File: src/rtl/accel_bcd_sched.sv
// accel_bcd_sched: once per frame, converts the X/Y/Z accelerometer values to
// hundreds/tens/ones BCD digits. One shared shift-add-3 engine handles the
// three channels in turn. All nine digits and the overflow flags are
// committed to the outputs on a single edge.
module accel_bcd_sched #(
    parameter int unsigned DW        = 16,
    parameter logic        VS_ACTIVE = 1'b0
) (
    input  logic          clk,
    input  logic          rst_n,
    input  logic          vga_vs,
    input  logic [DW-1:0] data_x,
    input  logic [DW-1:0] data_y,
    input  logic [DW-1:0] data_z,
    output logic [3:0]    x_hund,
    output logic [3:0]    x_tens,
    output logic [3:0]    x_ones,
    output logic [3:0]    y_hund,
    output logic [3:0]    y_tens,
    output logic [3:0]    y_ones,
    output logic [3:0]    z_hund,
    output logic [3:0]    z_tens,
    output logic [3:0]    z_ones,
    output logic [2:0]    ovf,
    output logic          busy,
    output logic          done
);

    typedef enum logic [2:0] {
        S_IDLE,
        S_LOAD,
        S_SHIFT,
        S_STORE,
        S_COMMIT
    } state_t;

    state_t        state_q, state_d;
    logic          vs_q;
    logic          start;
    logic [DW-1:0] snap_x_q, snap_y_q, snap_z_q;
    logic [1:0]    ch_q;
    logic [3:0]    cnt_q;
    logic [9:0]    bin_q;
    logic [11:0]   bcd_q;
    logic [11:0]   stg_x_q, stg_y_q, stg_z_q;
    logic [2:0]    stg_ovf_q;
    logic [11:0]   out_x_q, out_y_q, out_z_q;
    logic [2:0]    ovf_q;
    logic          done_q;
    logic [DW-1:0] cur_snap;
    logic          cur_ovf;
    logic [9:0]    cur_clamped;
    logic [11:0]   bcd_adj;

    // A conversion starts on the first cycle of the active sync level.
    assign start = (vga_vs == VS_ACTIVE) && (vs_q != VS_ACTIVE);

    // Register the previous sync level for edge detection.
    always_ff @(posedge clk or negedge rst_n) begin
        if (!rst_n) vs_q <= ~VS_ACTIVE;
        else        vs_q <= vga_vs;
    end

    // FSM state register.
    always_ff @(posedge clk or negedge rst_n) begin
        if (!rst_n) state_q <= S_IDLE;
        else        state_q <= state_d;
    end

    // FSM next state: three channels of LOAD/SHIFTx10/STORE, then COMMIT.
    always_comb begin
        state_d = state_q;
        case (state_q)
            S_IDLE:   if (start) state_d = S_LOAD;
            S_LOAD:   state_d = S_SHIFT;
            S_SHIFT:  if (cnt_q == 4'd9) state_d = S_STORE;
            S_STORE:  state_d = (ch_q == 2'd2) ? S_COMMIT : S_LOAD;
            S_COMMIT: state_d = S_IDLE;
            default:  state_d = S_IDLE;
        endcase
    end

    // Select the snapshot of the current channel and clamp it to 999.
    always_comb begin
        case (ch_q)
            2'd0:    cur_snap = snap_x_q;
            2'd1:    cur_snap = snap_y_q;
            default: cur_snap = snap_z_q;
        endcase
        cur_ovf     = (cur_snap >= DW'(1000));
        cur_clamped = cur_ovf ? 10'd999 : cur_snap[9:0];
    end

    // Double-dabble correction: add 3 to every BCD nibble of 5 or more.
    always_comb begin
        bcd_adj = bcd_q;
        for (int i = 0; i < 3; i++) begin
            if (bcd_q[i*4 +: 4] >= 4'd5) bcd_adj[i*4 +: 4] = bcd_q[i*4 +: 4] + 4'd3;
        end
    end

    // Datapath: snapshot, per-channel conversion, staging and commit.
    always_ff @(posedge clk or negedge rst_n) begin
        if (!rst_n) begin
            snap_x_q  <= '0;
            snap_y_q  <= '0;
            snap_z_q  <= '0;
            ch_q      <= 2'd0;
            cnt_q     <= 4'd0;
            bin_q     <= 10'd0;
            bcd_q     <= 12'd0;
            stg_x_q   <= 12'd0;
            stg_y_q   <= 12'd0;
            stg_z_q   <= 12'd0;
            stg_ovf_q <= 3'b000;
            out_x_q   <= 12'd0;
            out_y_q   <= 12'd0;
            out_z_q   <= 12'd0;
            ovf_q     <= 3'b000;
        end else begin
            case (state_q)
                S_IDLE: begin
                    if (start) begin
                        snap_x_q <= data_x;
                        snap_y_q <= data_y;
                        snap_z_q <= data_z;
                        ch_q     <= 2'd0;
                    end
                end
                S_LOAD: begin
                    bin_q <= cur_clamped;
                    bcd_q <= 12'd0;
                    cnt_q <= 4'd0;
                    case (ch_q)
                        2'd0:    stg_ovf_q[0] <= cur_ovf;
                        2'd1:    stg_ovf_q[1] <= cur_ovf;
                        default: stg_ovf_q[2] <= cur_ovf;
                    endcase
                end
                S_SHIFT: begin
                    {bcd_q, bin_q} <= {bcd_adj, bin_q} << 1;
                    cnt_q          <= cnt_q + 4'd1;
                end
                S_STORE: begin
                    case (ch_q)
                        2'd0:    stg_x_q <= bcd_q;
                        2'd1:    stg_y_q <= bcd_q;
                        default: stg_z_q <= bcd_q;
                    endcase
                    if (ch_q != 2'd2) ch_q <= ch_q + 2'd1;
                end
                S_COMMIT: begin
                    out_x_q <= stg_x_q;
                    out_y_q <= stg_y_q;
                    out_z_q <= stg_z_q;
                    ovf_q   <= stg_ovf_q;
                end
                default: ;
            endcase
        end
    end

    // done marks the single cycle in which freshly committed digits appear.
    always_ff @(posedge clk or negedge rst_n) begin
        if (!rst_n) done_q <= 1'b0;
        else        done_q <= (state_q == S_COMMIT);
    end

    // busy also spans the done cycle, so it drops one edge after the commit.
    assign busy = (state_q != S_IDLE) || done_q;
    assign done = done_q;
    assign ovf  = ovf_q;

    assign {x_hund, x_tens, x_ones} = out_x_q;
    assign {y_hund, y_tens, y_ones} = out_y_q;
    assign {z_hund, z_tens, z_ones} = out_z_q;

endmodule

File: config.mk
export PLATFORM = ihp-sg13g2
export DESIGN_NAME = accel_bcd_sched
export DESIGN_NICKNAME = d
export VERILOG_FILES = /design/src/rtl/accel_bcd_sched.sv
export SDC_FILE = /design/constraint.sdc
export NUM_CORES = 1
export LEC_CHECK = 0
export ABC_AREA = 1
export BUFFER_PORTS_ARGS = -buffer_cell sg13g2_buf_2
export CAP_MARGIN = 20
export CORE_ASPECT_RATIO = 1.25
export CORE_MARGIN = 24
export CORE_UTILIZATION = 35
export CTS_CLUSTER_DIAMETER = 100
export CTS_CLUSTER_SIZE = 8
export DETAILED_ROUTE_END_ITERATION = 10
export GPL_TIMING_DRIVEN = 0
export SLEW_MARGIN = 5
export SYNTH_ARGS = -nofsm -noshare
export SYNTH_HDL_FRONTEND = slang
export SYNTH_SLANG_ARGS = --single-unit
File: constraint.sdc
create_clock -name clk -period 1.25 [get_ports clk]
set_input_delay 0.1875 -clock clk [delete_from_list [all_inputs] [get_ports clk]]
set_output_delay 0.1875 -clock clk [all_outputs]
set_load 0.01 [all_outputs]
== Word-level counts from Yosys, hierarchy flattened ==
Cells that the tools add are included.

* Add/sub/neg operators: 5
* $lt $le $gt $ge: 4
* Equality and inequality tests: 11
* Multiplexer cells: 15
* Bitwise gates (word level): 2
* Reductions and logical operators: 17

{| class="wikitable"
|+ Operator list
! cell !! number
|-
| $pmux 16 s2 || 1
|-
| $pmux 12 s2 || 1
|-
| $pmux 10 s2 || 1
|-
| $ge 16x10->1 const B || 1
|-
| $reduce_and 2->1 || 8
|-
| $ge 4x3->1 const B || 3
|-
| $mux 3 || 4
|-
| $pmux 3 s4 || 1
|-
| $mux 10 || 1
|-
| $add 4x2->4 const B || 2
|-
| $mux 4 || 2
|-
| $ne 2x2->1 const B || 4
|-
| $pmux 4 s2 || 1
|-
| $eq 3x2->1 const B || 2
|-
| $add 4x1->4 const B || 1
|-
| $eq 4x4->1 const B || 1
|-
| $mux 2 || 2
|-
| $pmux 2 s2 || 1
|-
| $reduce_bool 2->1 || 2
|-
| $add 3x2->3 const B || 1
|-
| $eq 3x1->1 const B || 1
|-
| $eq 3x3->1 const B || 1
|-
| $logic_not 3->1 || 1
|-
| $reduce_and 3->1 || 1
|-
| 9 further kinds || 10
|}

* Register bits: 159
* Bits of input ports: 51
* Logic and storage cells: 74

== Depth between registers and ports, before layout ==
Gate-level depths: netlist (run 1).

* Depth in word-level cells: 5
* Gate-level depth with buffers: 11
* Mapped depth without buffers: 10

== Least setup slack after synthesis (run 1) ==
Ideal clock, no wire load.

* Path kind: register to register
* Start: reg ch_q[0]
* End: reg stg_ovf_q[2]
* Setup time: 127 ps
* Data arrival time: 877 ps
* Data required time: 1123 ps
* Path slack: 247 ps
* Stages on the path, launching flop included: 12
* Path buffers: 2
* Clock period less this slack: 1003 ps
* Cell sequence: dfrbpq_1 -> buf_16 -> nor2_2 -> buf_8 -> nand2_2 -> nand3_1 -> nand2_2 -> nor2_2 -> nand2_2 -> nand2_2 -> nand2_1 -> o21ai_1

* Word-level cells in the longest chain between the ends: 4

{| class="wikitable"
|+ RTL lines
! what !! line !! RTL
|-
| from (decl) || 41 || <nowiki>logic [1:0] ch_q;</nowiki>
|-
| from (signal assigned) || 150 || <nowiki>if (ch_q != 2'd2) ch_q <= ch_q + 2'd1;</nowiki>
|-
| parallel branches: the longest is 4 deep, another holds $ge 16x10->1 || - ||
|-
| to (signal assigned) || 137 || <nowiki>default: stg_ovf_q[2] <= cur_ovf;</nowiki>
|-
| to (decl) || 46 || <nowiki>logic [2:0] stg_ovf_q;</nowiki>
|}

Several ways; the timed one is not identified.
A chain may end at the register's enable or synchronous reset.

== Worst setup path after layout (run 1) ==
* Start: reg ch_q[1]
* End: reg bin_q[3]

* Word-level cells in the longest chain between the ends: 5

{| class="wikitable"
|+ RTL lines
! what !! line !! RTL
|-
| $eq 2x1->1 or $logic_not 2->1 (tied branches) || 85 || <nowiki>case (ch_q)</nowiki>
|-
| $pmux 16 s2 * || 85 ||
|-
| $ge 16x10->1 || 90 || <nowiki>cur_ovf = (cur_snap >= DW'(1000));</nowiki>
|-
| $mux 10 * || 91 || <nowiki>cur_clamped = cur_ovf ? 10'd999 : cur_snap[9:0];</nowiki>
|-
| $pmux 10 s2 * || 121 || <nowiki>case (state_q)</nowiki>
|-
| to (signal assigned) || 131 || <nowiki>bin_q <= cur_clamped;</nowiki>
|-
| to (signal assigned) || 141 || <nowiki>{bcd_q, bin_q} <= {bcd_adj, bin_q} << 1;</nowiki>
|-
| to (decl) || 43 || <nowiki>logic [9:0] bin_q;</nowiki>
|}

Every way passes the cells marked *; elsewhere a longest branch is shown, timed or not.

==> results of run 1 <==
sequential cells by signal, indices dropped and copies added (netlist names):
name and flops:
ch_q 2, cnt_q 4, stg_z_q 12, done 1, stg_x_q 12, bcd_q 12, ovf 3, stg_ovf_q 3
bin_q 10, snap_y_q 16, out_z_q 12, snap_z_q 16, state_q 3, stg_y_q 12, out_y_q 12, snap_x_q 16
vs_q 1, out_x_q 12
layer usage:
metal	vias up	share of wire, %
Metal5	-	0
Metal4	0	3.0
Metal3	98	45
Metal2	2361	52
Metal1	2811	-
worst max-delay path: stages (launching register included):
cell,delay (ns)
dfrbpq_2,0.24
nor2_2,0.07
buf_8,0.09
buf_16,0.07
nand2_2,0.03
nand3_1,0.13
nor2_2,0.10
nor2_2,0.04
nand2_2,0.08
nand2_2,0.15
o21ai_1,0.11
synthesized netlist by cell type (all sizes together):
| cell type | n | area [um^2] |
|---|---|---|
| buf | 30 | 336 |
| mux2 | 55 | 998 |
| nor4 | 2 | 21.8 |
| a22oi | 5 | 54.2 |
| dfrbpq | 159 | 7790 |
| nand2 | 133 | 998 |
| nor2b | 2 | 18.1 |
| nor3 | 4 | 36.3 |
| nand2b | 3 | 27.2 |
| a21oi | 22 | 205 |
| xnor2 | 3 | 43.5 |
| o21ai | 87 | 789 |
| inv | 69 | 386 |
| nand3 | 28 | 254 |
| a221oi | 4 | 58.1 |
| nor2 | 37 | 298 |
| nand4 | 1 | 10.9 |
per-stage QoR:
stage,cell area [um^2],setup WS (ns)
floorplan,12300,0.247
CTS,15800,0.00244
global route,16200,-0.0847
detailed placement,13600,-0.484
global placement,13100,-1.14
finish,16200,0.00107
final cells by class:
class / count / area (um^2) / area share (%)
Clock inverter: 1 / 5.44 / 0.0335
Inverter: 69 / 392 / 2.41
Sequential cell: 159 / 7800 / 48.0
Buffer: 29 / 321 / 1.98
Timing Repair Buffer: 227 / 2360 / 14.5
Multi-Input combinational cell: 386 / 3860 / 23.8
Clock buffer: 49 / 1500 / 9.26
worst paths after layout:
path,end,cells past startpoint,startpoint
setup reg to reg,bin_q[3]$_DFFE_PN0P_,10,ch_q[1]$_DFFE_PN0P_
max in group asynchronous,out_x_q[7]$_DFFE_PN0P_,6,rst_n
hold / removal,snap_z_q[3]$_DFFE_PN0P_,2,data_z[3]
setup / recovery,bin_q[3]$_DFFE_PN0P_,10,ch_q[1]$_DFFE_PN0P_
min in group asynchronous,vs_q$_DFF_PN1_,2,rst_n
hold reg to reg,out_z_q[10]$_DFFE_PN0P_,2,out_z_q[10]$_DFFE_PN0P_
logic make-up after synthesis:
kind of cell / share of synthesized area, %
xor gates and xnor gates: 0.353
AOI/OAI and AO/OA: 8.98
and+or+nand+nor: 13.5
muxes: 8.10
buffers and inverters: 5.86
DFF: 63.2
where the power goes:
group          total (mW)  switching (mW)  internal, mW
Sequential           6.70        0.000223          6.70
Clock                5.46            1.66          3.79
Combinational       0.315           0.136         0.178
repair_timing:
item                       CTS  global route
setup endpoints to repair  112            79
hold buffers                28            12
setup buffers               18            20
hold endpoints to repair    28            12
gates cloned                 0             0
gates resized for setup     37            31
pin swaps                    6            13
==> impl_metrics.ini, run 1 <==
[clock_tree]
htreeDepth = 5
cts-root-buf = buf_8
cts_inserted_buffers = 49
cts.reportedPaths.clkPinSlew_ns = 0.03
cts_sinks = 159
cts_tree = built
cts_max_path_buffers = 3
worstSkewPairLatency_ns = 0.37

[layout]
layout_common_cells = dfrbpq_1 (155), nand2_1 (117), buf_2 (112)
nets = 972
final_cells = 920
drive_above_1_share_pct = 24.1
layout_commonest_cell = dfrbpq_1
filler_cell_count = 1917
n_antenna_cell = 0
synthToLayoutAreaGrowth_pct = 31.8
final_core_util_pct = 47.5

[critical_path]
cp_max_fo = 8
rrSetupSlack_ns = 0.001
arrival_ns = 1.48
critical_path_class = reg2reg
cp-start-kind = flop
cp_data_required_time_ns = 1.48
endpoint_kind = flop

[status]
violations = fanout limit
outcome = finished with violations

[power_and_ir_drop]
power.density_nw_per_um2 = 768
ir_worst_vdd_mv = 7.06
power_mw = 12.5
p_leak_nw = 1250

[synthesis]
syn-num-nets = 695
netlist_area_um2 = 12300
synth.distinct_cells = 26
synth.avg_cell_area_um2 = 19.1
synthCells = 644
ys_seq_area_share_pct = 63.2
ys_ff_latch = 159
ys.warnings.count = 1

[routing]
dr_wl_metal3_um = 11800
metal2Wirelength_um = 13400
dr.pass1.iters = 4
antenna_left = 0
vias = 5270
wl_um = 26100
wl_metal4_um = 789
drc_errors = 0
vias_per_cell = 5.73
wl_per_cell_um = 28.3
initialDrtViolationCount = 244

[timing]
setup_viol = 0
whs_ns = 0.0161
max_freq_mhz = 801
rsz0062_at_grt = yes
fin_worst_skew_ns = 0.00506
tightestPinTransition_ns = 0.260
finalMaxSlewViolations = 0
setup_tns_ns = 0
drv_fanout = 1
timing.max_slew.rel_slack_pct = 89.6
period_share_pct = 99.9
final_hold_viol_count = 0
min_period_ns = 1.25

[grt]
busiest_layer = Metal2
grt_pass1_vias = 5386
gr-usage-metal3_pct = 10.2
grt_antenna_before_repair = 0
grtUsagemetal4_pct = 0.262
overflow = 0
grt_max_degree = 17
grtUsageTotal_pct = 6.15
metal2_usage_pct = 14.6
grt_pass1_wl_um = 38000

[placement]
dpl.cell_count = 794
gp_congestion = 0.516
dp_hpwl_um = 18900
numPortBuffers = 91

[floorplan]
start_util_pct = 36.0
die_w_um = 216
pin_count = 92
num_rows = 54
dieArea_um2 = 55600
die_y_um = 258
core_area_um2 = 34200
nWellTaps = 0

[job]
drv_cap = 0

[hold_path]
hp-class = in2reg
No activity file was read; power rests on OpenSTA's default activity.
==> run 2, diff against run 1 <==
--- a/config.mk
+++ b/config.mk
@@ -5,9 +5,11 @@
 export SDC_FILE = /design/constraint.sdc
 export NUM_CORES = 1
 export LEC_CHECK = 0
-export ABC_AREA = 1
+export ABC_AREA = 0
 export BUFFER_PORTS_ARGS = -buffer_cell sg13g2_buf_2
 export CAP_MARGIN = 20
+export CELL_PAD_IN_SITES_DETAIL_PLACEMENT = 1
+export CELL_PAD_IN_SITES_GLOBAL_PLACEMENT = 2
 export CORE_ASPECT_RATIO = 1.25
 export CORE_MARGIN = 24
 export CORE_UTILIZATION = 35
@@ -15,6 +17,7 @@
 export CTS_CLUSTER_SIZE = 8
 export DETAILED_ROUTE_END_ITERATION = 10
 export GPL_TIMING_DRIVEN = 0
+export PLACE_DENSITY_LB_ADDON = 0.1
 export SLEW_MARGIN = 5
 export SYNTH_ARGS = -nofsm -noshare
 export SYNTH_HDL_FRONTEND = slang
==> impl_metrics.ini, run 2 <==
[status]
outcome = finished with violations
violations = fanout limit

[power_and_ir_drop]
power.internal_mw = 10.9
power.density_nw_per_um2 = 761
p_leak_nw = 1240
p_switching_mw = 1.84
clock_power_share_pct = 43.3
ir_worst_vdd_mv = 8.49
combPwrFrac_pct = 2.6
p_seq_share_pct = 54.2
swShare_pct = 14.5

[synthesis]
synthCells = 524
synth.most_common_cell = dfrbpq_1
synth.distinct_cells = 32
yosys-top-cells-area = dfrbpq_1 (62%), mux2_1 (19%), o21ai_1 (2.0%), a21oi_1 (1.7%), a22oi_1 (1.6%)
netlist_area_um2 = 12500
synth.avg_cell_area_um2 = 23.9
synth_top_area_share_pct = 62.3
ys_ff_latch = 159
syn-num-nets = 575
synth_top_area_cell = dfrbpq_1
synth_ff_type = dfrbpq_1
synth_common_cells = dfrbpq_1 (159), mux2_1 (132), o21ai_1 (27)
ys.warnings.count = 1
ys_seq_area_share_pct = 62.3

[placement]
numPortBuffers = 91
dp_hpwl_um = 20300
gp_congestion = 0.523

[layout]
layout_common_cells = dfrbpq_1 (156), mux2_1 (132), buf_2 (106)
synthToLayoutAreaGrowth_pct = 33.6
nets = 839
layout_commonest_cell = dfrbpq_1
drive_above_1_share_pct = 29.0
n_antenna_cell = 0
reg_top3 = snap_x_q (16), snap_y_q (16), snap_z_q (16)

[floorplan]
nWellTaps = 0
num_rows = 55
die_w_um = 217
dieArea_um2 = 56300
start_util_pct = 35.6
die_y_um = 259
core_area_um2 = 35100
pin_count = 92

[clock_tree]
cts_max_path_buffers = 3
cts_inserted_buffers = 49
cts.reportedPaths.clkPinSlew_ns = 0.03
cts_tree = built
htreeDepth = 5
worstSkewPairLatency_ns = 0.37
cts_sinks = 159
cts-root-buf = buf_8

[job]
drv_cap = 0

[critical_path]
critPathSlowestCell = dfrbpq_2
path_delay_family = buffers and inverters
worst-path-buf-inv = 3
path_cells = buf_16 > nor3_2 > buf_2 > nand2b_1 > buf_2
critical_path_class = reg2out
endpoint_kind = output port
arrival_ns = 1.06
cp_data_required_time_ns = 1.06
slowest_delay_ns = 0.20
cp-start-kind = flop
cp_max_fo = 4
crit_top_cell = buf_2

[timing]
period_share_pct = 99.7
timing.max_slew.rel_slack_pct = 88.1
finalMaxSlewViolations = 0
setup_tns_ns = 0
rsz0062_at_grt = yes
max_freq_mhz = 803
final_hold_viol_count = 0
drv_fanout = 1
whs_ns = 0.0170
fin_worst_skew_ns = 0.00476
tightestPinTransition_ns = 0.297
min_period_ns = 1.25
setup_viol = 0

[grt]
grtUsageTotal_pct = 6.44
grt_pass1_wl_um = 40600
grt_max_degree = 17
grt_pass1_vias = 5376
grt_antenna_before_repair = 0
gr-usage-metal3_pct = 9.78
grtUsagemetal4_pct = 0.0154
metal2_usage_pct = 16.7
overflow = 0
busiest_layer = Metal2

[routing]
wl_um = 27100
vias_per_cell = 6.17
antenna_left = 0
wl_per_cell_um = 34.4
vias = 4853
initialDrtViolationCount = 182
dr.pass1.iters = 4
drc_errors = 0

[hold_path]
hp-class = in2reg
run 2: changes by cell type after synthesis, sizes merged, moves of 13 or more:
cell   previous run  this run
a22oi             5        18
inv              69        18
mux2             55       134
nand2           133        25
nand3            28         2
nor2             37        21
o21ai            87        27
run 2: layout make-up:
| class | count | area (um^2) |
|---|---|---|
| buffer | 37 | 486 |
| clock buffer | 49 | 1500 |
| clock inverter | 1 | 5.44 |
| fill | 2144 | 18400 |
| inverter | 18 | 111 |
| multi-input combinational | 308 | 4210 |
| sequential | 159 | 7790 |
| timing repair buffer | 215 | 2590 |
run 2: cells by family (layout without fill, tap and decap cells):
family / Yosys count / after routing / share of synthesized area, %
flops: 159 / 159 / 62.3
mux: 134 / 134 / 19.5
simple gates: 94 / 94 / 6.85
compound gates: 77 / 77 / 6.19
buf+inv: 57 / 320 / 4.81
xor+xnor: 3 / 3 / 0.348
run 2: per-layer routing:
| metal | vias to the layer above | wire length [um] |
|---|---|---|
| Metal1 | 2529 | - |
| Metal2 | 2289 | 15700 |
| Metal3 | 35 | 11300 |
| Metal4 | 0 | 168 |
| Metal5 | - | 0 |
run 2: repair_timing:
item,CTS,global route
cloned,0,0
setup buffers,13,10
setup endpoints to repair,146,93
pin swaps,8,15
gates resized for setup,61,35
hold buffers,35,8
hold endpoints to repair,35,8
run 2: stage by stage:
stage	std cells	cell area [um^2]	utilization (%)	power (mW)	setup slack [ns]
final	787	16700	47.5	12.7	0.00437
after global routing	787	16700	47.5	13.1	-0.0477
after CTS	769	16200	46.0	12.8	-0.0149
after detailed placement	673	13700	39.1	7.18	-0.592
after global placement	615	13300	37.9	7.18	-1.16
after floorplan	524	12500	-	7.03	0.166
run 2: worst paths after layout:
check | start | to | slack (ns) | cells after the start
max in group asynchronous | rst_n | snap_x_q[5]$_DFFE_PN0P_ | 0.16 | 6
min in group asynchronous | rst_n | stg_x_q[8]$_DFFE_PN0P_ | 0.23 | 2
worst min-delay path | data_x[6] | snap_x_q[6]$_DFFE_PN0P_ | 0.02 | 2
worst max-delay path | state_q[0]$_DFFE_PN0P_ | busy | 0.004 | 5
worst max register to register | state_q[0]$_DFFE_PN0P_ | snap_z_q[13]$_DFFE_PN0P_ | 0.03 | 6
worst min register to register | stg_ovf_q[2]$_DFFE_PN0P_ | stg_ovf_q[2]$_DFFE_PN0P_ | 0.29 | 2
run 2: power groups by stage:
stage / combinational, mW / clock (mW) / sequential (mW)
floorplan: 0.0757 / 0 / 6.95
global placement: 0.202 / 0 / 6.97
detailed placement: 0.238 / 0 / 6.94
CTS: 0.310 / 5.57 / 6.89
global route: 0.352 / 5.82 / 6.88
finish: 0.325 / 5.50 / 6.89
==> run 3, diff against run 2 <==
--- a/config.mk
+++ b/config.mk
@@ -12,7 +12,7 @@
 export CELL_PAD_IN_SITES_GLOBAL_PLACEMENT = 2
 export CORE_ASPECT_RATIO = 1.25
 export CORE_MARGIN = 24
-export CORE_UTILIZATION = 35
+export CORE_UTILIZATION = 40
 export CTS_CLUSTER_DIAMETER = 100
 export CTS_CLUSTER_SIZE = 8
 export DETAILED_ROUTE_END_ITERATION = 10
==> impl_metrics.ini, run 3 (synthesis results as in run 2) <==
[grt]
grtUsageTotal_pct = 6.97
grt_pass1_vias = 5410
grt_pass1_wl_um = 39800
grt_antenna_before_repair = 0
grt_max_degree = 17
overflow = 0

[timing]
finalMaxSlewViolations = 0
worst_slack_ns = -0.00145
final_hold_viol_count = 0
max_freq_mhz = 799
fin_worst_skew_ns = 0.00362
setup_viol = 1
tightestPinTransition_ns = 0.257
period_share_pct = 100
timing.max_slew.rel_slack_pct = 89.7
drv_fanout = 1
min_period_ns = 1.25
rsz0062_at_grt = yes

[routing]
antenna_left = 0
vias = 4823
initialDrtViolationCount = 200
dr_wl_metal3_um = 10900
vias_per_cell = 6.16
wl_per_cell_um = 33.6
top_layer_used = Metal4
dr.pass1.iters = 5
wl_metal4_um = 421
metal2Wirelength_um = 15000
drc_errors = 0
wl_um = 26300

[placement]
dpl_cell_area_um2 = 13800
dpl.cell_count = 674
gp_congestion = 0.529
dp_hpwl_um = 19700
numPortBuffers = 91

[layout]
layout_commonest_cell = dfrbpq_1
drive_above_1_share_pct = 28.7
final_core_util_pct = 54.3
final_cells = 783
reg_top3 = snap_x_q (16), snap_y_q (16), snap_z_q (16)
n_antenna_cell = 0
filler_cell_count = 1770
layout_common_cells = dfrbpq_1 (155), mux2_1 (132), buf_2 (107)
synthToLayoutAreaGrowth_pct = 32.2
nets = 835
fin_area_um2 = 16500

[floorplan]
die_w_um = 206
num_rows = 51
nWellTaps = 0
pin_count = 92
dieArea_um2 = 50600
die_y_um = 246
start_util_pct = 41.1
core_area_um2 = 30400

[status]
outcome = finished with violations
violations = fanout limit, setup timing

[power_and_ir_drop]
p_switching_mw = 1.81
combPwrFrac_pct = 2.6
power.density_nw_per_um2 = 768
power.internal_mw = 10.9
p_seq_share_pct = 54.3
ir_worst_vdd_mv = 23.8
clock_power_share_pct = 43.1
p_leak_nw = 954
power_mw = 12.7
swShare_pct = 14.3

[job]
drv_cap = 0

[critical_path]
cp_data_required_time_ns = 1.06
critical_path_class = reg2out
rrSetupSlack_ns = 0.06
endpoint_kind = output port
cp_max_fo = 3
cp-start-kind = flop
arrival_ns = 1.06

[clock_tree]
cts_inserted_buffers = 49
cts.reportedPaths.clkPinSlew_ns = 0.03
htreeDepth = 5
cts-root-buf = buf_8
cts_sinks = 159
cts_max_path_buffers = 3
cts_tree = built
worstSkewPairLatency_ns = 0.37

[hold_path]
hp-class = in2reg
[run 3: layout make-up]
| type | count | area (um^2) | share of cell area [%] |
|---|---|---|---|
| flip-flops and latches | 159 | 7800 | 47.2 |
| multi-input cells | 308 | 4180 | 25.3 |
| repair buffers | 211 | 2480 | 15.0 |
| clock buffers | 49 | 1500 | 9.10 |
| plain buffers | 37 | 455 | 2.76 |
| inverters | 18 | 103 | 0.626 |
| clock inverters | 1 | 5.44 | 0.0329 |
[run 3: final timing paths]
kind,start,end,cells after the start
max,state_q[0]$_DFFE_PN0P_,busy,4
min,data_y[5],snap_y_q[5]$_DFFE_PN0P_,2
max reg2reg,ch_q[0]$_DFFE_PN0P_,stg_x_q[11]$_DFFE_PN0P_,8
min reg2reg,stg_ovf_q[2]$_DFFE_PN0P_,stg_ovf_q[2]$_DFFE_PN0P_,2
max in group asynchronous,rst_n,out_x_q[10]$_DFFE_PN0P_,5
min in group asynchronous,rst_n,ovf[1]$_DFFE_PN0P_,3
[run 3: routing by layer]
| layer | vias to the layer above | track usage (%) |
|---|---|---|
| Metal5 | - | 0 |
| Metal4 | 0 | 0.0599 |
| Metal3 | 46 | 10.5 |
| Metal2 | 2261 | 18.1 |
| Metal1 | 2516 | - |
[run 3: through the flow]
| stage | hold slack (ns) | setup TNS, ns | worst slack [ns] |
|---|---|---|---|
| final | 0.0222 | -0.00145 | -0.00145 |
| after CTS | 0.0000715 | -0.0126 | -0.0126 |
| after floorplan | 0.238 | 0 | 0.166 |
| after global placement | 0.279 | -172.36 | -1.15 |
| after detailed placement | 0.293 | -47.98 | -0.689 |
| after global routing | -0.00116 | -0.0797 | -0.0757 |
[run 3: timing repair]
action / CTS / global route
hold buffers: 36 / 8
hold endpoints to repair: 36 / 8
pin swaps: 6 / 9
setup buffers: 12 / 5
resized for setup: 55 / 31
endpoints found under the setup margin: 141 / 112
[run 3: worst max-delay path, stage by stage, from the launching register on]
cell and delay, ns:
dfrbpq_2 0.20, buf_16 0.08, nor3_2 0.14, nand2b_1 0.15, buf_2 0.12
[run 3: power by group through the flow]
stage	clock, mW	sequential [mW]	combinational, mW
5_1_grt	5.79	6.88	0.353
4_1_cts	5.53	6.89	0.309
6_report	5.47	6.89	0.327
3_5_place_dp	0	6.94	0.236
3_3_place_gp	0	6.97	0.199
2_1_floorplan	0	6.95	0.0757
